## src/rtl/alu_4bit.sv

```systemverilog
// Registered 4-bit ALU execute stage: add, sub, and, or.
// One-cycle latency, no backpressure, unsigned carry/borrow flag.
package alu_4bit_pkg;
  localparam logic [1:0] ADD = 2'b00;
  localparam logic [1:0] SUB = 2'b01;
  localparam logic [1:0] AND = 2'b10;
  localparam logic [1:0] OR  = 2'b11;

  typedef struct packed {
    logic [3:0] a;
    logic [3:0] b;
    logic [1:0] op;
  } ex_req_t;

  typedef struct packed {
    logic [3:0] result;
    logic       overflow;
  } ex_rsp_t;
endpackage

module alu_4bit
  import alu_4bit_pkg::*;
(
  input  logic      clk,
  input  logic      rst_n,
  alu_4bit_if.slave bus
);

  ex_req_t    req;
  ex_rsp_t    rsp_d;
  ex_rsp_t    rsp_q;
  logic       valid_q;
  logic [4:0] sum;
  logic [4:0] diff;

  assign req.a  = bus.a;
  assign req.b  = bus.b;
  assign req.op = bus.op;

  // Bit 4 of the widened difference is the unsigned borrow (a < b).
  assign sum  = {1'b0, req.a} + {1'b0, req.b};
  assign diff = {1'b0, req.a} - {1'b0, req.b};

  always_comb begin
    rsp_d = '0;
    unique case (1'b1)
      (req.op == ADD): begin
        rsp_d.result   = sum[3:0];
        rsp_d.overflow = sum[4];
      end
      (req.op == SUB): begin
        rsp_d.result   = diff[3:0];
        rsp_d.overflow = diff[4];
      end
      (req.op == AND): begin
        rsp_d.result   = req.a & req.b;
        rsp_d.overflow = 1'b0;
      end
      (req.op == OR): begin
        rsp_d.result   = req.a | req.b;
        rsp_d.overflow = 1'b0;
      end
      default: rsp_d = '0;
    endcase
  end

  always_ff @(posedge clk or negedge rst_n) begin
    if (!rst_n) begin
      rsp_q   <= '0;
      valid_q <= 1'b0;
    end else begin
      valid_q <= bus.in_valid;
      if (bus.in_valid) rsp_q <= rsp_d;
    end
  end

  assign bus.result    = rsp_q.result;
  assign bus.overflow  = rsp_q.overflow;
  assign bus.out_valid = valid_q;

endmodule

```

## src/rtl/alu_4bit_if.sv

```systemverilog
// Operand/result bundle for the 4-bit execute stage.
// The master issues operations; the slave returns registered results.
interface alu_4bit_if;
  logic       in_valid;
  logic [3:0] a;
  logic [3:0] b;
  logic [1:0] op;
  logic [3:0] result;
  logic       overflow;
  logic       out_valid;

  modport master (
    output in_valid,
    output a,
    output b,
    output op,
    input  result,
    input  overflow,
    input  out_valid
  );

  modport slave (
    input  in_valid,
    input  a,
    input  b,
    input  op,
    output result,
    output overflow,
    output out_valid
  );
endinterface

```

## src/flat_wrapper.sv

```systemverilog
// flat-port wrapper written by rule: the top's interface ports become plain ports
module alu_4bit_flat import alu_4bit_pkg::*;
  (clk, rst_n, bus_in_valid, bus_a, bus_b, bus_op, bus_result, bus_overflow, bus_out_valid);
  alu_4bit_if bus_i ();
  input  logic clk;
  input  logic rst_n;
  input wire logic [$bits(bus_i.in_valid)-1:0] bus_in_valid;
  input wire logic [$bits(bus_i.a)-1:0] bus_a;
  input wire logic [$bits(bus_i.b)-1:0] bus_b;
  input wire logic [$bits(bus_i.op)-1:0] bus_op;
  output wire logic [$bits(bus_i.result)-1:0] bus_result;
  output wire logic [$bits(bus_i.overflow)-1:0] bus_overflow;
  output wire logic [$bits(bus_i.out_valid)-1:0] bus_out_valid;
  assign bus_i.in_valid = bus_in_valid;
  assign bus_i.a = bus_a;
  assign bus_i.b = bus_b;
  assign bus_i.op = bus_op;
  assign bus_result = bus_i.result;
  assign bus_overflow = bus_i.overflow;
  assign bus_out_valid = bus_i.out_valid;
  alu_4bit u_core (.clk(clk), .rst_n(rst_n), .bus(bus_i));
endmodule
```

## config.mk

```make
export PLATFORM = asap7
export DESIGN_NAME = alu_4bit_flat
export DESIGN_NICKNAME = d
export VERILOG_FILES = /design/src/rtl/alu_4bit.sv /design/src/rtl/alu_4bit_if.sv /design/src/flat_wrapper.sv
export SDC_FILE = /design/constraint.sdc
export NUM_CORES = 1
export LEC_CHECK = 0
export CAP_MARGIN = 30
export CORE_UTILIZATION = 25
export CORNER = BC
export DETAILED_ROUTE_END_ITERATION = 10
export DONT_BUFFER_PORTS = 1
export GPL_TIMING_DRIVEN = 0
export PLACE_DENSITY = 0.47
export SLEW_MARGIN = 20
export SYNTH_ARGS = -nofsm -noshare
export SYNTH_HDL_FRONTEND = slang
export SYNTH_SLANG_ARGS = --single-unit
```

## constraint.sdc

```tcl
# times in ps, capacitances in fF
create_clock -name clk -period 188 [get_ports clk]
set_input_delay 18.8 -clock clk [delete_from_list [all_inputs] [get_ports clk]]
set_output_delay 18.8 -clock clk [all_outputs]
set_load 1 [all_outputs]
```

; Yosys cells after proc, flatten, opt, wreduce, memory -nomap -nowiden
; Cells that the tools add are included.
[classes]
bitwise_logic = 2
reduce_logical = 1
mux = 1
eq_ne = 3
add_sub_neg = 2
[ops]
columns = operator, n
row1 = 5-bit one-hot mux with 4 select lines, 1
row2 = 4-bit by 4-bit adder with 5-bit output, 1
row3 = 4-bit by 4-bit subtractor with 5-bit output, 1
row4 = 4-bit AND, 1
row5 = 2-bit equality test (second input constant), 2
row6 = 4-bit OR, 1
row7 = 2-bit by 1-bit equality test with 1-bit output (second input constant), 1
row8 = 2-bit zero test, 1
[totals]
register_bits = 6
wordCells = 12
output_inout_bits = 6
in_bits = 13

; Depth between registers and ports, before layout
; Gate-level depths: netlist of the first run.
[logic_depth]
ltp_word = 2
mapped_depth = 8
depth_no_buf = 8

; Least setup slack after synthesis of the first run
; OpenSTA, ideal clock, no wires.
[synth_path]
path_type = in2reg
startpoint = in bus_b[0]
endpoint = reg u_core.rsp_q (netlist bit u_core.bus.result[3])
setup_ps = 14.8
arrival_ps = 154.8
t_required_ps = 173.2
path_buffers = 0
path_slack_ps = 18.3
stages = 8
path_cell_list = AND2x2 -> FAx1 -> FAx1 -> INVx1 -> AO21x1 -> NAND2x1 -> AO221x1 -> AO221x2
[synth_via]
elab_chain_cells = 2
elab_cells_between_ends = 3
cone_classes = 2 x add/sub / 1 x mux
[synth_lines]
columns = element, line_no
row1 = from (decl), flat_wrapper.sv:9  ; input wire logic [$bits(bus_i.b)-1:0] bus_b;
row2 = 4-bit by 4-bit subtractor with 5-bit output / 4-bit by 4-bit adder with 5-bit output (equally long branches), "alu_4bit.sv:42, alu_4bit.sv:41"
row3 = 5-bit one-hot mux with 4 select lines *, alu_4bit.sv:46  ; unique case (1'b1)
row4 = to (signal assigned), alu_4bit.sv:73  ; if (bus.in_valid) rsp_q <= rsp_d;
row5 = to (decl), alu_4bit.sv:31  ; ex_rsp_t rsp_q;
; Mark *: on every way between the ends. The rest lies on a longest branch, timed or not.
; A chain may end at the register's enable or synchronous reset.

; Worst setup path in the final report of the first run
; Ends and elaborated chain as after synthesis.

==> impl.org, run 1 <==
** Worst setup path
- The largest single stage delay on the critical path is around 28 ps.
- On the critical path, the stage with the largest delay is an instance of FAx1.
- Critical path buffers and inverters :: 1
- Worst setup path category :: in -> reg
- Maximum fanout encountered on the critical timing path :: 5
- Largest delay share family, worst path :: compound AO/OA/AOI/OAI gates
- The most numerous cell type found on the critical path is FAx1.
- Worst reg-to-reg setup slack :: between 60 and 70 ps
- Walking the worst path, the cells encountered are AND2x2, FAx1, FAx1, INVx1, AO21x1, NAND2x1, AO221x1, AO221x2.
- For the worst setup path, the data arrival time is between 150 and 200 ps.
- Data required time of the critical path :: 200 ps
- Kind of launch point of the worst setup path :: input port
- Kind of end point of the critical path :: flip-flop

** Timing
- Hold Vio Cnt, Final :: 0
- Setup repair after global routing left no endpoint under its margin.
- After routing, the total negative slack on setup checks comes to 0 ps.
- In this run the tightest slew margin relative to its limit is between 80% and 90%.
- Worst Hold Slack :: 8.01 ps
- Highest attainable clock frequency :: between 6000 and 7000 MHz
- Of the available clock period, the critical path in the final layout requires between 80 and 90%.
- Setup clock skew after layout :: 0 ps
- Setup slack after layout :: 37.3 ps
- The worst path in the final design needs a cycle of about 150 ps, including I/O delays and setup.
- Total count of max-transition violations in the final report :: 0
- Setup violations remaining at the end of the flow were counted as 0.
- For the pin with the worst max-slew slack, the measured transition is roughly 42 ps.

** Final layout
- Cells with a size suffix above 1 make up 29.3% of the layout.
- The number of antenna diodes in the final layout is 0.
- Summing all multi-input logic gate instances after layout gives just under 6 um^2.
- Area of all placed cells without fillers :: 11.6 um^2
- In the final design database the tool counted 110 nets.
- The filler cells instantiated in the layout total 185.
- Area growth syn-to-layout :: 21.9%
- Footprint of the flip-flops and latches :: between 2 and 2.5 um^2

** CTS
- Clk sinks :: 6
- At the later pin of the worst-skew pair, clock insertion delay measures approximately 26 ps.
- The cell sitting at the root of the clock tree is a BUFx2.
- CTS built an H-tree with a depth of 1.
- Post-CTS clock slew at the launch and capture registers of the worst setup and hold paths :: slightly below 9 ps
- Number of buffers on the longest clock path :: 2
- TritonCTS built the clock tree.
- Post-CTS repair changed the size of 0 cells.
- Inserted Clock Buffers :: 3

** Detailed routing
- Wire length the detailed router placed on M2 :: 78 um
- After detailed routing, the average wire length per cell comes to between 1 and 1.5 um.
- Initial detailed-routing violation count :: 17
- Detailed routing placed a total of 19 um of wire on M4.
- Using the TritonRoute via totals, the vias-per-cell ratio works out to between 5 and 6.
- Detailed-routed wire length on M3 :: between 70 and 80 um
- Drt total wl :: 177 um
- 1st-pass router iterations :: 2
- DR DRC count :: 0
- Summing over every cut layer, the via total after detailed routing is 724.
- Once detail routing completed, the nets flagged for antenna violations numbered 0.
- In this run the top signal layer used is M5.

** Floorplanning
- Floorplan die area :: about 67 um^2
- The floorplan step set the die width to 8.17 um.
- Initial Utilization :: approximately a quarter
- Chip Height :: around 8 um
- IO Pins :: 19
- The initialized floorplan defines 22 standard-cell rows.
- Area of the core :: 36.2 um^2

** Global route
- Largest net degree at the start of global routing :: 10
- Global routing finished with a remaining overflow of 0.
- The via count of the first global-routing pass is 704.
- Global routing consumed, over all layers together, approximately 3.6% of the routing resources.
- Global-route wire length before repair :: around 310 um

** Placement
- Once detailed placement completed, the half-perimeter wirelength came to 149 um.
- Routability congestion estimate :: 0.492
- Placed instance area :: about 11 um^2
- Port bufs :: 0
- Place WS :: 10.3 ps

** Synth
- After synthesis, the share of flip-flops with an asynchronous set or reset is between 90% and 100%.
- Seq cells post-synth :: 6
- Counting instances in the post-synthesis netlist gives the leading cell types as INVx1, NAND2x1, AO21x1.
- The top cell type by area accounts for between 20% and 30% of the synthesized area.
- Synthesis handed over a netlist of 79 instances.
- Post-synthesis instance area :: 9.52 um^2
- Cell type with the largest total area after synthesis :: DFFASRHQNx1
- Count of synthesis-stage warnings from yosys :: 1
- After synthesis, flip-flops and latches occupy about a quarter of the total area.
- A synthesized cell averages 0.121 um^2.
- Unique cell type count in the Yosys netlist :: 24
- By area the synthesized netlist is led by DFFASRHQNx1, INVx1, NAND2x1.
- Predominant post-synthesis flop cell :: DFFASRHQNx1
- Cell with the most instances after synthesis :: INVx1

** Run
- Maxcap violations :: 0

** Power and ir drop
- VDD sags by at most 2.07 mV.
- P_leak :: roughly 6 nW
- Power density over the cells :: 13400 nW/um^2
- Total power :: 0.156 mW

** Hold path
- The tightest min-delay check is of the in -> reg type.

** Outcome
- The run finished with clean final reports.
-- layout by cell type, fill, tap and decap left out --
cell	instances
AO21x1	7
AND3x1	3
XNOR2x1	1
TIEHIx1	6
AO221x1	3
NOR2x1	1
BUFx2	9
DFFASRHQNx1	6
INVx1	17
AO221x2	1
AND2x2	3
AOI211x1	1
OA21x2	5
AOI21x1	1
AND5x1	1
XNOR2x2	2
OR3x1	3
BUFx6f	2
MAJx2	4
OAI21x1	3
BUFx12f	1
AOI22x1	1
FAx1	3
NAND2x1	8
-- layout make-up --
class                   instances  share of cell area (%)
plain buffers                   4                    5.40
clock buffers                   3                    1.88
inverters                      17                    6.41
multi-input cells              51                    50.3
flip-flops and latches          6                    19.6
well taps                      44                    11.1
tie cells                       6                    2.26
repair buffers                  5                    3.14
-- flip-flops by register name, indices dropped and copies added, names as in the netlist --
signal	cells
u_core.bus.out_valid	1
u_core.bus.overflow	1
u_core.bus.result	4
-- power breakdown --
part / switching (mW) / total [mW] / internal, mW
registers: 0.00290 / 0.0510 / 0.0481
logic: 0.0323 / 0.0676 / 0.0353
clock network: 0.0162 / 0.0373 / 0.0211
total: 0.0514 / 0.156 / 0.104
-- per-layer routing --
metal / track usage (%) / vias up
M5: 1.62 / 0
M6: 0 / 0
M7: 0 / -
M1: - / 274
M2: 8.54 / 405
M3: 5.85 / 39
M4: 1.73 / 6
-- final timing paths --
kind / cells past startpoint / to / from
max: 8 / u_core.bus.result[3]$_DFFE_PN0P_ / bus_b[0]
min: 2 / u_core.bus.out_valid$_DFF_PN0_ / bus_in_valid
max reg2reg: 3 / u_core.bus.result[3]$_DFFE_PN0P_ / u_core.bus.result[3]$_DFFE_PN0P_
min reg2reg: 2 / u_core.bus.overflow$_DFFE_PN0P_ / u_core.bus.overflow$_DFFE_PN0P_
max in group asynchronous: 3 / u_core.bus.result[3]$_DFFE_PN0P_ / rst_n
min in group asynchronous: 3 / u_core.bus.out_valid$_DFF_PN0_ / rst_n
-- logic make-up after synthesis --
logic type      Yosys count  synth area share (%)
fa+ha+maj                 7                  11.9
other cells               1                 0.459
flops                     6                  23.9
simple gates             19                  17.8
compound gates           22                  26.3
buf+inv                  21                  14.4
xor+xnor                  3                  5.21
-- metrics by stage --
stage | util (%) | instances
floorplan | - | 84
global placement | 30.4 | 128
detailed placement | 30.4 | 128
CTS | 32.0 | 136
global route | 32.0 | 136
finish | 32.0 | 136
-- timing repair --
item	4_1_cts	5_1_grt
setup buffers	0	0
hold endpoints to repair	10	0
hold buffers	5	0
setup endpoints to repair	0	0
Note: power is estimated with default switching activity, not from simulation.
==> inputs of run 2 (changes only) <==
clock period = 145 ps   (was 188 ps; I/O delays follow)
==> impl.org, run 2 (same netlist as run 1, synthesis figures left out) <==
** Floorplanning
- Floorplan die area :: 66.8 um^2
- Chip Height :: ~8.2 um
- # rows :: 22
- 19 I/O pins were placed.
- The floorplan step defined a core boundary enclosing between 30 and 40 um^2.
- The die is ~8 um wide.
- Initial Utilization :: between 20% and 30%

** Worst setup path
- STA puts the critical path data arrival time at ~150 ps.
- Cell breakdown of the critical path :: AND2x4, FAx1, FAx1, INVx1, AO21x1, NAND2x1, AO221x1, AO221x2
- STA classifies the critical path endpoint as a flip-flop.
- Largest delay share family, worst path :: compound AO/OA/AOI/OAI gates
- Critical path buffers and inverters :: 1
- STA classifies the critical path startpoint as an input port.
- Maximum fanout encountered on the critical timing path :: 3
- Worst-path cell with the longest stage delay :: FAx1
- The most numerous cell type found on the critical path is FAx1.
- Worst setup path category :: in -> reg
- The largest single stage delay on the critical path is approximately 28 ps.
- Data required time of the critical path :: between 150 and 200 ps

** Placement
- After legalization and detailed placement, the total HPWL measured about 150 um.
- Port bufs :: 0
- Routability congestion estimate :: ~0.48
- Number of placed instances with taps included :: 128
- Placed instance area :: ~11 um^2
- Place WS :: -22.9 ps

** CTS
- Clock-pin slew was measured on the worst setup and hold paths at between 8 and 9 ps.
- Clk sinks :: 6
- Inserted Clock Buffers :: 3
- Number of H-tree levels :: 1
- No sink is reached through more buffers than the 2 on the longest clock path.
- The number of gates resized after CTS was 0.
- TritonCTS built the clock tree.
- Clock insertion delay at the later pin of the skew report :: roughly 26 ps
- Clock tree synthesis selected as its root buffer the cell BUFx2.

** Power and ir drop
- Total power :: approximately 0.20 mW
- In this run the power density over the cells is 17300 nW/um^2.
- In this run the static leakage power is roughly 6 nW.
- Maximum ir drop on the vdd rail :: roughly 2.6 mV

** Detailed routing
- The first routing iteration left 9 violations.
- The routed design uses approximately 22 um of M4 wire.
- Detailed-routed wire length on M3 :: about 70 um
- For this block, wires on M2 add up to around 74 um.
- DR DRC count :: 0
- DR vias/cell :: approximately 5.0
- Drt total wl :: 173 um
- Overall via count from detail_route :: 683
- The first detailed-routing pass took 2 iterations.
- After detailed routing, the average wire length per cell comes to roughly 1.3 um.
- DRT antenna net count :: 0

** Global route
- For this run the aggregate overflow at the end of global routing stands at 0.
- Global-route usage over all layers :: 3.51%
- M4 capacity usage during global routing :: under 10%
- Number of global-route vias before repair :: 695
- M2 track demand over resource in global routing :: 8.37%
- M2 is the most crowded layer.
- The first global-routing pass estimated between 300 and 400 um of wire.
- Fraction of M3 tracks used by global routing :: under 10%
- Entering global routing, the biggest net connects 10 pins.

** Hold path
- HP Class :: in -> reg

** Timing
- RSZ-0062 raised after global routing :: no
- Summed over all failing endpoints, the final setup total negative slack is 0 ps.
- Max-Slew Margin vs Limit :: approximately 87%
- For the pin with the worst max-slew slack, the measured transition is ~43 ps.
- For the finished layout, the period the worst path requires is about 140 ps.
- The final max-slew violation count is 0.
- Highest attainable clock frequency :: approximately 7200 MHz
- Setup violations remaining at the end of the flow were counted as 0.
- Final worst-path cycle share :: roughly 95%
- The final-report hold violation count was 0.
- The tightest hold path in the finished design has a slack of 3.38 ps.
- Setup clock skew after layout :: 0 ps
- Once routing completed, OpenROAD measured the worst setup slack at slightly below 7 ps.

** Final layout
- Flip-flop count of the largest register after layout :: 4
- Fin nets :: around 110
- Share of layout cells above drive strength 1 :: around 30%
- Number of antenna cells inserted :: 0
- Count of non-filler cells in the finished layout :: between 100 and 150
- The library cells used most frequently in the layout, excluding fill and tap cells, are INVx1, BUFx2, NAND2x1.
- The finished cells cover approximately 12 um^2.
- The library cell used most frequently in the layout, excluding fill and tap cells, is INVx1.
- Utilization of the core after routing :: roughly a third
- Area growth syn-to-layout :: 23.4%

** Run
- Maxcap violations :: 0

** Outcome
- The run finished with clean final reports.
-- run 2: changes by cell type in the layout (fill, tap and decap cells not counted), sizes merged --
| cell | before | now |
|---|---|---|
| BUF | 12 | 13 |
-- run 2: worst paths after layout --
kind	slack, ps	end	from	cells after the start
worst max-delay path	7	u_core.bus.result[3]$_DFFE_PN0P_	bus_a[0]	8
min in group asynchronous	7	u_core.bus.overflow$_DFFE_PN0P_	rst_n	3
worst min register to register	51	u_core.bus.overflow$_DFFE_PN0P_	u_core.bus.overflow$_DFFE_PN0P_	2
max in group asynchronous	127	u_core.bus.result[1]$_DFFE_PN0P_	rst_n	3
worst min-delay path	3	u_core.bus.out_valid$_DFF_PN0_	bus_in_valid	2
worst max register to register	22	u_core.bus.result[3]$_DFFE_PN0P_	u_core.bus.result[3]$_DFFE_PN0P_	3
-- run 2: what timing repair did --
action | CTS | global route
hold buffers | 5 | 0
hold endpoints to repair | 10 | 0
setup endpoints to repair | 0 | 1
setup buffers | 0 | 1
-- run 2: where the power goes --
group          internal, mW  leakage (nW)  switching [mW]
sequential           0.0623         0.719         0.00381
clock                0.0274         0.130          0.0207
combinational        0.0468          5.14          0.0419
-- run 2: worst register-to-register path: stages, from the launching register on --
cell and delay (ps):
DFFASRHQNx1 44, NAND2x1 17, AND5x1 31, AO221x2 17
-- run 2: metal layers --
metal | up-vias | share of wire [%]
M1 | 274 | -
M2 | 360 | 43
M3 | 40 | 40
M4 | 9 | 13
M5 | 0 | 2.9
M6 | 0 | 0
M7 | - | 0
-- run 2: layout make-up --
type	instances	area (um^2)
Fill cell	195	24.5
Multi-Input combinational cell	51	5.89
Sequential cell	6	2.27
Tap cell	44	1.28
Inverter	17	0.744
Buffer	4	0.627
Timing Repair Buffer	6	0.452
Tie cell	6	0.262
Clock buffer	3	0.219
